$ cat src/rtl/sync_filter_pkg.sv
// Shared types and constants for the multi-channel input conditioner.
package sync_filter_pkg;

    typedef enum logic [1:0] {
        EDGE_NONE = 2'b00,
        EDGE_RISE = 2'b01,
        EDGE_FALL = 2'b10,
        EDGE_BOTH = 2'b11
    } edge_mode_t;

    localparam int SYNC_STAGES_MIN = 2;
    localparam int SYNC_STAGES_MAX = 4;

    // True when an accepted transition to new_lvl should be reported under mode.
    function automatic logic edge_qualifies(input edge_mode_t mode, input logic new_lvl);
        case (mode)
            EDGE_RISE: return new_lvl;
            EDGE_FALL: return !new_lvl;
            EDGE_BOTH: return 1'b1;
            default:   return 1'b0;
        endcase
    endfunction

endpackage

$ cat src/rtl/sync_filter_ch.sv
// One conditioner channel: sync chain, stability filter, edge detect, sticky event.
module sync_filter_ch
    import sync_filter_pkg::*;
#(
    parameter int   SYNC_STAGES = 2,
    parameter int   FILT_W      = 4,
    parameter logic RST_VAL     = 1'b0
) (
    input  logic              clk,
    input  logic              rst_n,
    input  logic              async_in,
    input  logic [FILT_W-1:0] filt_len,
    input  edge_mode_t        edge_mode,
    input  logic              evt_clr,
    output logic              level_out,
    output logic              edge_pulse,
    output logic              evt_sticky
);

    // Out-of-range depths are pulled into the supported window rather than
    // building a chain that is too short to be safe or needlessly long.
    localparam int STAGES = (SYNC_STAGES < SYNC_STAGES_MIN) ? SYNC_STAGES_MIN :
                            (SYNC_STAGES > SYNC_STAGES_MAX) ? SYNC_STAGES_MAX : SYNC_STAGES;

    (* ASYNC_REG = "TRUE" *) logic [STAGES-1:0] sync_q;

    logic              sync_s;
    logic [FILT_W-1:0] cnt_q;
    logic              level_q;
    logic              accept;
    logic              hit;

    assign sync_s = sync_q[STAGES-1];

    // >= lets a count already past a freshly lowered threshold complete at once.
    assign accept = (sync_s != level_q) && (cnt_q >= filt_len);
    assign hit    = accept && edge_qualifies(edge_mode, sync_s);

    // Synchroniser chain; reset loads the channel's idle level so release is quiet.
    always_ff @(posedge clk) begin
        if (!rst_n) sync_q <= {STAGES{RST_VAL}};
        else        sync_q <= {sync_q[STAGES-2:0], async_in};
    end

    // Stability filter: level follows sync_s after filt_len+1 consecutive differing cycles.
    always_ff @(posedge clk) begin
        if (!rst_n) begin
            level_q <= RST_VAL;
            cnt_q   <= '0;
        end else if (sync_s == level_q) begin
            cnt_q   <= '0;
        end else if (accept) begin
            level_q <= sync_s;
            cnt_q   <= '0;
        end else begin
            cnt_q   <= cnt_q + 1'b1;
        end
    end

    // Edge pulse and sticky capture; a new event beats a simultaneous clear.
    always_ff @(posedge clk) begin
        if (!rst_n) begin
            edge_pulse <= 1'b0;
            evt_sticky <= 1'b0;
        end else begin
            edge_pulse <= hit;
            evt_sticky <= hit | (evt_sticky & ~evt_clr);
        end
    end

    assign level_out = level_q;

endmodule

$ cat src/rtl/sync_filter_bank.sv
// NUM_CH independent input conditioners plus an any-event summary.
module sync_filter_bank
    import sync_filter_pkg::*;
#(
    parameter int                NUM_CH      = 8,
    parameter int                SYNC_STAGES = 2,
    parameter int                FILT_W      = 4,
    parameter logic [NUM_CH-1:0] RESET_VAL   = '0
) (
    input  logic                  clk,
    input  logic                  rst_n,
    input  logic [NUM_CH-1:0]     async_in,
    input  logic [FILT_W-1:0]     filt_len,
    input  logic [2*NUM_CH-1:0]   edge_mode,
    input  logic [NUM_CH-1:0]     evt_clr,
    output logic [NUM_CH-1:0]     level_out,
    output logic [NUM_CH-1:0]     edge_pulse,
    output logic [NUM_CH-1:0]     evt_sticky,
    output logic                  evt_any
);

    for (genvar i = 0; i < NUM_CH; i++) begin : g_ch
        sync_filter_ch #(
            .SYNC_STAGES (SYNC_STAGES),
            .FILT_W      (FILT_W),
            .RST_VAL     (RESET_VAL[i])
        ) u_ch (
            .clk        (clk),
            .rst_n      (rst_n),
            .async_in   (async_in[i]),
            .filt_len   (filt_len),
            .edge_mode  (edge_mode_t'(edge_mode[2*i +: 2])),
            .evt_clr    (evt_clr[i]),
            .level_out  (level_out[i]),
            .edge_pulse (edge_pulse[i]),
            .evt_sticky (evt_sticky[i])
        );
    end

    // Driven only by sticky flops, so glitch-free for the interrupt controller.
    assign evt_any = |evt_sticky;

endmodule

$ cat config.mk
export PLATFORM = asap7
export DESIGN_NAME = sync_filter_bank
export DESIGN_NICKNAME = d
export VERILOG_FILES = /design/src/rtl/sync_filter_pkg.sv /design/src/rtl/sync_filter_ch.sv /design/src/rtl/sync_filter_bank.sv
export SDC_FILE = /design/constraint.sdc
export NUM_CORES = 1
export LEC_CHECK = 0
export BUFFER_PORTS_ARGS = -buffer_cell BUFx2_ASAP7_75t_R
export CAP_MARGIN = 40
export CORE_MARGIN = 1.2
export CORE_UTILIZATION = 50
export CORNER = TC
export DETAILED_ROUTE_END_ITERATION = 7
export PLACE_DENSITY = 0.8
export SKIP_CTS_REPAIR_TIMING = 1
export SYNTH_ARGS = -nofsm -noshare
export SYNTH_HDL_FRONTEND = slang
export SYNTH_HIERARCHICAL = 1
export SYNTH_MINIMUM_KEEP_SIZE = 0
export SYNTH_SLANG_ARGS = --single-unit
$ cat constraint.sdc
# times in ps, capacitances in fF
create_clock -name clk -period 230 [get_ports clk]
set_clock_uncertainty 15 [all_clocks]
set_input_delay 0 -clock clk [delete_from_list [all_inputs] [get_ports clk]]
set_output_delay 0 -clock clk [all_outputs]
set_load 10 [all_outputs]
* Word-level counts from Yosys, hierarchy flattened
Cells that the tools add are included.
Word-level totals: bits in registers 72, bits of input ports 38, logic and storage cells 178
Operators by class: add/sub/neg operators 8, magnitude comparators 8, eq/ne operators 40, reductions and logical operators 41, bitwise gates (word level) 33, mux-type cells 8
Operators with widths (count):
- 4-bit by 1-bit adder with 4-bit output (second input constant) | 8
- 2-bit == test (second input constant) | 16
- 4-bit greater-or-equal comparator | 8
- 1-bit one-hot mux with 3 select lines | 8
- 3-bit OR reduction | 8
- 1-bit inverter | 17
- 2-bit by 1-bit == test with 1-bit output (second input constant) | 8
- 1-bit logical AND | 16
- 2-bit AND reduction | 8
- 1-bit bitwise AND | 8
- 1-bit == test | 8
- 1-bit logical NOT | 8
- 1-bit != test | 8
- 1-bit OR | 8
- 8-bit OR reduction | 1

* Longest topological paths before layout
Gate-level depths: netlist of run 1.
depth after elaboration 4, gate-level depth with buffers 4, gate-level depth less buffers 4

* By module
The synthesis of run 1 kept the hierarchy.
By module, submodules not included:
- sync_filter_ch | cells each 42, sequential area each 2.624 um^2, times used 8, area each 5.832 um^2
- sync_filter_bank | cells each 2, sequential area each 0.000 um^2, times used 1, area each 0.219 um^2

* Least setup slack after synthesis of run 1
Ideal clock, no wire load.
path type reg2out, start register g_ch[5].u_ch.evt_sticky, end output evt_any, cell stages (with the launch flop) 4, data arrival time 221.6 ps, data required time 215.0 ps, path slack -6.6 ps, path through DFFHQNx1 INVx1 OR4x1 OR5x1
On the way: word-level cells in the longest chain between the ends 1
RTL lines:
- start: declaration | RTL line sync_filter_ch.sv:17 | output logic evt_sticky
- start signal: assignment | RTL line sync_filter_ch.sv:67 | evt_sticky <= hit | (evt_sticky & ~evt_clr);
- 8-bit OR reduction | RTL line sync_filter_bank.sv:41 | assign evt_any = |evt_sticky;
- end: declaration | RTL line sync_filter_bank.sv:19 | output logic evt_any
No other way between the ends.

* Final worst setup path of run 1
start register g_ch[0].u_ch.evt_sticky, end output evt_any
On the way: word-level cells in the longest chain between the ends 1
RTL lines (RTL line):
- start: declaration | sync_filter_ch.sv:17
- start signal: assignment | sync_filter_ch.sv:67
- 8-bit OR reduction | sync_filter_bank.sv:41
No other way between the ends.

==> results of run 1 <==
[kinds of logic after synthesis]
| logic type | count (synthesis) | share of synthesized area, % |
|---|---|---|
| flops | 72 | 44.8 |
| fa+ha+maj | 8 | 2.24 |
| compound gates | 48 | 11.2 |
| buf+inv | 48 | 4.48 |
| simple gates | 122 | 23.6 |
| xor+xnor | 40 | 13.7 |
[worst max-delay path, stage by stage, from the launching register on]
cell and delay (ps):
DFFHQNx1 62, INVx2 10, OR4x1 41, OR5x2 50
BUFx6f 25
[placed cells by master (no fill, tap or decap), drive strengths merged]
cell type | Yosys | routed
BUF | 0 | 220
DFFHQN | 72 | 72
AND2 | 56 | 56
INV | 48 | 50
AND3 | 24 | 24
XOR2 | 24 | 24
OA211 | 16 | 16
XNOR2 | 16 | 16
OR4 | 9 | 9
OR2 | 8 | 8
MAJ | 8 | 8
NAND2 | 8 | 8
OA21 | 8 | 8
AO32 | 8 | 8
AND4 | 8 | 8
OR3 | 8 | 8
OAI21 | 8 | 8
AO21 | 8 | 8
OR5 | 1 | 1
[power groups by stage]
stage	Combinational, mW	Sequential (mW)	Clock, mW
after floorplan	0.0503	0.399	0
after global placement	0.0804	0.397	0
after detailed placement	0.0814	0.398	0
after CTS	0.0815	0.381	0.287
after global routing	0.116	0.381	0.297
final	0.112	0.381	0.287
[final cells by class]
cell class              instances  share of cell area (%)
multi-input cells             218                    35.6
clock inverters                 2                   0.262
repair buffers                207                    23.7
flip-flops and latches         72                    31.4
clock buffers                  13                    2.71
inverters                      48                    3.23
well taps                      70                    3.06
[sequential cells by signal (all words and copies together), names as in the netlist]
name and flops:
g_ch.u_ch/cnt_q 32, g_ch.u_ch/sync_q 16, g_ch.u_ch/edge_pulse 8, g_ch.u_ch/evt_sticky 8
g_ch.u_ch/level_out 8
[routing by layer]
| layer | GRT usage, % | wire length, um | vias up |
|---|---|---|---|
| M5 | 3.11 | 52 | 0 |
| M1 | - | - | 1561 |
| M3 | 14.1 | 536 | 171 |
| M7 | 0 | 0 | - |
| M2 | 12.3 | 330 | 1955 |
| M6 | 0 | 0 | 0 |
| M4 | 1.99 | 54 | 60 |
[how the worst max path moves through the flow]
stage                                       start                                   to  slack, ps  cells after the start
6_report       g_ch[0].u_ch/evt_sticky$_SDFF_PN0_                              evt_any        -41                      4
4_1_cts        g_ch[1].u_ch/evt_sticky$_SDFF_PN0_                              evt_any        -63                      4
3_3_place_gp     g_ch[5].u_ch/cnt_q[2]$_SDFF_PP0_  g_ch[5].u_ch/level_out$_SDFFE_PN0P_          6                      4
2_1_floorplan  g_ch[1].u_ch/evt_sticky$_SDFF_PN0_                              evt_any        0.3                      3
3_5_place_dp     g_ch[5].u_ch/cnt_q[2]$_SDFF_PP0_  g_ch[5].u_ch/level_out$_SDFFE_PN0P_          5                      4
5_1_grt        g_ch[1].u_ch/evt_sticky$_SDFF_PN0_                              evt_any        -51                      4
[metrics by stage]
step | util (%) | area, um^2 | TNS [ps]
2_1_floorplan | - | 46.9 | 0
3_3_place_gp | 62.3 | 56.6 | 0
3_5_place_dp | 62.3 | 56.6 | 0
4_1_cts | 64.5 | 58.6 | -63.0
5_1_grt | 73.5 | 66.8 | -76.1
6_report | 73.5 | 66.8 | -43.4
==> metrics.md, run 1 <==
| Metric | Value |
|---|---|
| Final worst path period need | `271 ps` |
| Reg2reg end | `g_ch[0].u_ch/evt_sticky$_SDFF_PN0_` |
| Syn_area_per_cell | `0.139 um^2` |
| Global-route usage over all layers | `between 6 and 7%` |
| Min-delay worst type | `input port to register` |
| Mapped Nets | `376` |
| Worst-margin pin slew | `roughly 88 ps` |
| CTS Sinks | `72` |
| Pwr dens | `11700 mW/mm^2` |
| Full die area | `around 150 um^2` |
| WHS Endpoint | `g_ch[4].u_ch/edge_pulse$_SDFF_PN0_` |
| Seq pwr share | `48.9%` |
| First-pass GRT wire length | `1.26 mm` |
| Clock Latency Late Sink | `65 ps` |
| WS Path Type | `register to output pin` |
| WHS | `-11.1 ps` |
| H-tree Lvls | `3` |
| Worst-path clk slew | `39 ps` |
| Yosys reg bits | `between 70 and 80` |
| RSZ-0062 raised after global routing | `true` |
| Vias in the first global route | `3185` |
| Fin crit share | `118%` |
| Tot Pwr | `0.779 mW` |
| Critical Path AT | `256 ps` |
| Clock Path Buffers | `2` |
| Sequential-to-total area share from yosys stat | `44.8%` |
| GP Congestion | `between 0.5 and 0.6` |
| Cts bufs inserted | `9` |
| Share of cells above drive strength 1 | `roughly 66%` |
| Failing checks | `hold timing, setup timing` |
| Logic gate share of total power | `14.3%` |
| Min-delay src | `edge_mode[9]` |
| Ys async rst share | `0%` |
| Cell area after synthesis | `46.9 um^2` |
| FMAX | `3690 MHz` |
| Critical path required time | `215 ps` |
| Sw Pwr | `around 0.19 mW` |
| CTS Root Cell | `BUFx2` |
| Gr ovfl total | `0` |
| Non-Filler Instances | `630` |
| Seq. cell area | `21.0 um^2` |
| Unique masters post-synth | `18` |
| Fin. Hold Viols | `8` |
| Top fanout value on the critical path | `2` |
| Post-synth top area cell | `DFFHQNx1` |
| Final setup fails | `3` |
| Die H | `between 10 and 15 um` |
| Syn Inst Count | `338` |
| Pleak | `68.9 nW` |
| Hpwl dp | `approximately 580 um` |
| Max-cap violations | `0` |
| Multi-input gate area | `~24 um^2` |
| Vias | `3747` |
| Min setup slack post-route | `-40.9 ps` |
| Area growth, synth to finish | `42.4%` |
| Part of the power in the clock network | `a little under two fifths` |
| Placement Setup Slack | `roughly 5.2 ps` |
| Routed vias/inst | `a little under 6` |
| Setup slack, reg-to-reg | `-2 ps` |
| Switch share | `roughly a quarter` |
| Worst VDD drop | `around 0.0048 V` |
| Port Buf Inserts | `between 60 and 70` |
| Worst reg-to-reg path cell count | `4` |
| Slew Limit Fails | `0` |
| Initial DRC count | `47` |
| Main synth FF type | `DFFHQNx1` |
| Slew margin rel. | `72.6%` |
| Ranking of synthesized cells by area | `DFFHQNx1 (45%), AND2x2 (10%), XOR2x2 (8.2%)` |
| DIE WIDTH | `12.1 um` |
| Crit. End Element | `output pin` |
| Fin nets | `just under 600` |
| N_diodes | `0` |
| Count leader, synth | `DFFHQNx1` |
| Crit path launch type | `register` |
| Status | `finished, violations left` |
| R2r startpoint | `g_ch[0].u_ch/cnt_q[2]$_SDFF_PP0_` |
| DRC viols | `0` |
| WHS Path Cells | `5` |
| Synth top area share | `44.8%` |
| Pre-antenna DRT Iters | `4` |
| Core ar. | `90.8 um^2` |
| # rows | `35` |
| Initial Util | `51.6%` |
| Largest net degree at the start of global routing | `49` |
| Wire per inst | `1.55 um` |
| CTS tree | `done` |
| Post-route ant nets | `0` |
| Pint | `0.594 mW` |
| Ys Warns | `40` |
| Placed Cells incl. Taps | `505` |
| Top cells by count, synth | `DFFHQNx1 (72), AND2x2 (56), INVx1 (48), AND3x1 (24), XOR2x2 (24)` |
| Layout fillers | `387` |
| IO Count | `63` |
| Post-Route WL | `about 970 um` |
Power figures use the tool's default switching activity.
==> run 2, diff against run 1 <==
--- a/config.mk
+++ b/config.mk
@@ -12,6 +12,7 @@
 export CORNER = TC
 export DETAILED_ROUTE_END_ITERATION = 7
 export PLACE_DENSITY = 0.8
+export SETUP_SLACK_MARGIN = 10.0
 export SKIP_CTS_REPAIR_TIMING = 1
 export SYNTH_ARGS = -nofsm -noshare
 export SYNTH_HDL_FRONTEND = slang
==> metrics.md, run 2 (same netlist as run 1, synthesis figures left out) <==
| Metric | Value |
|---|---|
| Commonest non-fill, non-tap cell in the layout | `BUFx2` |
| Final setup fails | `2` |
| Cts bufs inserted | `9` |
| Min setup slack post-route | `-39.7 ps` |
| R2r startpoint | `g_ch[6].u_ch/cnt_q[3]$_SDFF_PP0_` |
| Post-Route WL | `approximately 960 um` |
| Initial Util | `between 50% and 60%` |
| Crit. End Element | `output pin` |
| Worst VDD drop | `0.00377 V` |
| CP Launch Point | `g_ch[4].u_ch/evt_sticky$_SDFF_PN0_` |
| Pleak | `68.2 nW` |
| Pwr dens | `10900 mW/mm^2` |
| Failing checks | `hold timing, setup timing` |
| Wire per inst | `1.53 um` |
| Clock Latency Late Sink | `64 ps` |
| Area after DPL | `roughly 57 um^2` |
| Area growth, synth to finish | `41.8%` |
| Multi-input gate area | `23.8 um^2` |
| Port Buf Inserts | `62` |
| Min-delay worst type | `input port to register` |
| Fin. Hold Viols | `3` |
| Top Registers | `g_ch.u_ch/cnt_q x32, g_ch.u_ch/sync_q x16` |
| CTS tree | `done` |
| Gr ovfl total | `0` |
| Largest Register | `g_ch.u_ch/cnt_q` |
| Status | `finished, violations left` |
| Seq. cell area | `21.0 um^2` |
| Max-cap violations | `0` |
| Worst-path clk slew | `35 ps` |
| Layout fillers | `389` |
| Final worst path period need | `~270 ps` |
| WS Path Type | `register to output pin` |
| N_diodes | `0` |
| IO Count | `63` |
| Setup slack, reg-to-reg | `-1 ps` |
| Largest net degree at the start of global routing | `25` |
| DIE WIDTH | `~12 um` |
| WHS | `-6.46 ps` |
| Fin nets | `593` |
| Hpwl dp | `591 um` |
| Worst reg-to-reg path cell count | `4` |
| Tot Pwr | `just over 0.7 mW` |
| Vias | `3755` |
| Die H | `12.1 um` |
| Core Util, Final | `73.2%` |
| Pre-antenna DRT Iters | `4` |
| Routed vias/inst | `5.96` |
| CTS Sinks | `72` |
| CTS Root Cell | `BUFx2` |
| Worst-margin pin slew | `roughly 86 ps` |
| H-tree Lvls | `3` |
| RSZ-0062 raised after global routing | `true` |
| Post-route ant nets | `0` |
| Core ar. | `slightly above 90 um^2` |
| GP Congestion | `0.530` |
| First-pass GRT wire length | `between 1 and 1.5 mm` |
| Full die area | `146 um^2` |
| Reg2reg end | `g_ch[6].u_ch/level_out$_SDFFE_PN0P_` |
| Crit path capture | `evt_any` |
| Clock Path Buffers | `2` |
| Fin crit share | `117%` |
| Slew Limit Fails | `0` |
| Global-route usage over all layers | `6.51%` |
| Design Area, Final | `roughly 66 um^2` |
| Share of cells above drive strength 1 | `67.7%` |
| FMAX | `3710 MHz` |
| Commonest cells after routing, fill and taps aside | `BUFx2 (179), DFFHQNx1 (72), AND2x2 (56)` |
| Max reg flops | `32` |
| Vias in the first global route | `between 3000 and 4000` |
| # rows | `35` |
| Crit path launch type | `register` |
| DRC viols | `0` |
| Critical path required time | `215 ps` |
| Critical Path AT | `255 ps` |
| Initial DRC count | `around 60` |
| Top fanout value on the critical path | `3` |
| Slew margin rel. | `between 70% and 80%` |
[run 2: cell types whose count changed in the layout (fill, tap and decap cells not counted)]
cell / before / now
INVx2: 4 / 12
INVx5: 1 / 0
BUFx2: 177 / 179
BUFx3: 38 / 35
BUFx6f: 2 / 4
INVx1: 44 / 36
BUFx24: 2 / 0
BUFx10: 1 / 3
[run 2: worst min path at each step]
stage                       from                                  to  slack, ps  cells after the start
floorplan            async_in[0]   g_ch[0].u_ch/sync_q[0]$_SDFF_PN0_         -9                      1
global placement     async_in[7]   g_ch[7].u_ch/sync_q[0]$_SDFF_PN0_          8                      2
detailed placement   async_in[6]   g_ch[6].u_ch/sync_q[0]$_SDFF_PN0_          8                      2
CTS                  async_in[7]   g_ch[7].u_ch/sync_q[0]$_SDFF_PN0_        -69                      2
global route          evt_clr[6]  g_ch[6].u_ch/evt_sticky$_SDFF_PN0_        -11                      6
finish              edge_mode[7]  g_ch[3].u_ch/edge_pulse$_SDFF_PN0_         -6                      5
[run 2: final cells by class]
| type | instances | area share [%] |
|---|---|---|
| inverters | 48 | 3.42 |
| repair buffers | 206 | 23.8 |
| clock buffers | 15 | 2.24 |
| multi-input cells | 218 | 35.8 |
| well taps | 70 | 3.07 |
| flip-flops and latches | 72 | 31.6 |
| clock inverters | 1 | 0.110 |
[run 2: per-stage QoR]
step           setup slack, ps  TNS [ps]  instances
3_3_place_gp              8.90         0        506
3_5_place_dp              3.31         0        506
4_1_cts                  -60.6     -60.6        522
6_report                 -39.7     -41.0        630
5_1_grt                  -52.2     -60.6        630
2_1_floorplan             5.20         0        338
[run 2: routing by layer]
layer / up-vias / GRT usage, % / wire length, um
M7: - / 0 / 0
M6: 0 / 0 / 0
M5: 0 / 4.16 / 67
M4: 67 / 1.67 / 67
M3: 193 / 13.7 / 515
M2: 1935 / 12.3 / 313
M1: 1560 / - / -
[run 2: power by group]
part | total [mW] | switching (mW) | internal [mW]
Combinational | 0.113 | 0.0462 | 0.0667
Clock | 0.233 | 0.125 | 0.108
Sequential | 0.382 | 0.00548 | 0.376
Total | 0.728 | 0.177 | 0.551
[run 2: worst max-delay path, cell delays in order (launching register included)]
cell and delay (ps):
DFFHQNx1 60, INVx2 12, OR4x1 43, OR5x2 50
BUFx6f 25
==> run 3, diff against run 2 <==
--- a/config.mk
+++ b/config.mk
@@ -8,10 +8,10 @@
 export BUFFER_PORTS_ARGS = -buffer_cell BUFx2_ASAP7_75t_R
 export CAP_MARGIN = 40
 export CORE_MARGIN = 1.2
-export CORE_UTILIZATION = 50
+export CORE_UTILIZATION = 51
 export CORNER = TC
 export DETAILED_ROUTE_END_ITERATION = 7
-export PLACE_DENSITY = 0.8
+export PLACE_DENSITY = 0.82
 export SETUP_SLACK_MARGIN = 10.0
 export SKIP_CTS_REPAIR_TIMING = 1
 export SYNTH_ARGS = -nofsm -noshare
==> metrics.md, run 3 (same netlist as run 1, synthesis figures left out) <==
| Metric | Value |
|---|---|
| Worst VDD drop | `0.00322 V` |
| Top fanout value on the critical path | `3` |
| Design Area, Final | `66.7 um^2` |
| Cts bufs inserted | `9` |
| Gr ovfl total | `0` |
| H-tree Lvls | `3` |
| Largest net degree at the start of global routing | `26` |
| Commonest cells after routing, fill and taps aside | `BUFx2 (177), DFFHQNx1 (72), AND2x2 (56)` |
| Fin crit share | `120%` |
| Die H | `between 10 and 15 um` |
| IO Count | `63` |
| Commonest non-fill, non-tap cell in the layout | `BUFx2` |
| Failing checks | `hold timing, setup timing` |
| Initial DRC count | `101` |
| DIE WIDTH | `12.0 um` |
| CTS tree | `done` |
| Pre-antenna DRT Iters | `3` |
| CTS Root Cell | `BUFx2` |
| First-pass GRT wire length | `1.30 mm` |
| Critical Path AT | `260 ps` |
| Post-Route WL | `1.00 mm` |
| Max reg flops | `32` |
| Fin Setup TNS | `-46.9 ps` |
| Crit. End Element | `output pin` |
| Critical path required time | `215 ps` |
| Fin. Hold Viols | `7` |
| Vias in the first global route | `3222` |
| Slew Limit Fails | `0` |
| Status | `finished, violations left` |
| CP top delay family | `simple AND/OR/NAND/NOR gates` |
| Pleak | `approximately 69 nW` |
| Area after DPL | `56.9 um^2` |
| N_diodes | `0` |
| Critical Path, Cell by Cell | `INVx2, OR4x1, OR5x2, BUFx6f` |
| Fin nets | `596` |
| RSZ-0062 raised after global routing | `true` |
| Wire per inst | `~1.6 um` |
| Setup slack, reg-to-reg | `-2 ps` |
| CP Buf/Inv Count | `2` |
| Worst-path clk slew | `38 ps` |
| Crit path launch type | `register` |
| Vias | `3836` |
| # rows | `34` |
| DRC viols | `0` |
| Tot Pwr | `0.728 mW` |
| Initial Util | `53.7%` |
| Placement Setup Slack | `5.36 ps` |
| Full die area | `144 um^2` |
| FMAX | `3630 MHz` |
| Share of cells above drive strength 1 | `67.9%` |
| Core Util, Final | `between 70% and 80%` |
| CTS Sinks | `72` |
| Post-route ant nets | `0` |
| Clock Latency Late Sink | `66 ps` |
| Pwr dens | `approximately 11000 mW/mm^2` |
| Min setup slack post-route | `-45.1 ps` |
| WS Path Type | `register to output pin` |
| Final worst path period need | `275 ps` |
| WHS | `-15.0 ps` |
| Slew margin rel. | `between 70% and 80%` |
| Min-delay worst type | `input port to register` |
| Largest Register | `g_ch.u_ch/cnt_q` |
| Global-route usage over all layers | `between 6 and 7%` |
| Hpwl dp | `a little over 600 um` |
| Worst-margin pin slew | `74.8 ps` |
| Port Buf Inserts | `62` |
| Clock Path Buffers | `2` |
| Crit path max-delay cell type | `DFFHQNx1` |
| Top Registers | `g_ch.u_ch/cnt_q x32, g_ch.u_ch/sync_q x16` |
| Max-cap violations | `0` |
| Core ar. | `87.2 um^2` |
| CP peak stage delay | `60 ps` |
| Routed vias/inst | `roughly 6.1` |
| Area growth, synth to finish | `42.3%` |
| GP Congestion | `0.538` |
| Final setup fails | `2` |
-- run 3: cell count changes in the layout (fill, tap and decap cells not counted), sizes merged --
cell / change
INV: +2
BUF: +1
-- run 3: power by group --
group	switching, mW	internal [mW]
clock network	0.135	0.0974
logic	0.0464	0.0674
registers	0.00553	0.376
total	0.187	0.541
-- run 3: path summary, 6_finish.rpt --
path | start | end | cells past startpoint
hold / removal | async_in[4] | g_ch[4].u_ch/sync_q[0]$_SDFF_PN0_ | 5
setup / recovery | g_ch[4].u_ch/evt_sticky$_SDFF_PN0_ | evt_any | 4
hold reg to reg | g_ch[4].u_ch/sync_q[0]$_SDFF_PN0_ | g_ch[4].u_ch/sync_q[1]$_SDFF_PN0_ | 2
setup reg to reg | g_ch[0].u_ch/cnt_q[2]$_SDFF_PP0_ | g_ch[0].u_ch/level_out$_SDFFE_PN0P_ | 4
-- run 3: metal layers --
layer	wire, um	vias up	track usage, %
M1	-	1566	-
M2	344	2054	13.0
M3	537	169	14.2
M4	74	47	2.43
M5	45	0	2.98
M6	0	0	0
M7	0	-	0
-- run 3: final cells by class --
type | count | area [um^2]
tap | 68 | 1.98
sequential | 72 | 21.0
inverter | 48 | 2.27
fill | 383 | 20.5
timing repair buffer | 209 | 16.1
clock inverter | 3 | 0.248
clock buffer | 13 | 1.30
multi-input combinational | 218 | 23.8
-- run 3: worst reg2reg max path, stage delays in order (launching register included) --
cell	delay, ps
DFFHQNx1	67
XNOR2x2	39
OR4x1	48
NAND2x1	22
OA211x2	30
-- run 3: metrics by stage --
stage / hold WS, ps / cells
2_1_floorplan: -8.95 / 338
3_3_place_gp: 7.55 / 504
3_5_place_dp: 7.69 / 504
4_1_cts: -69.7 / 520
5_1_grt: -19.2 / 631
6_report: -15.0 / 631
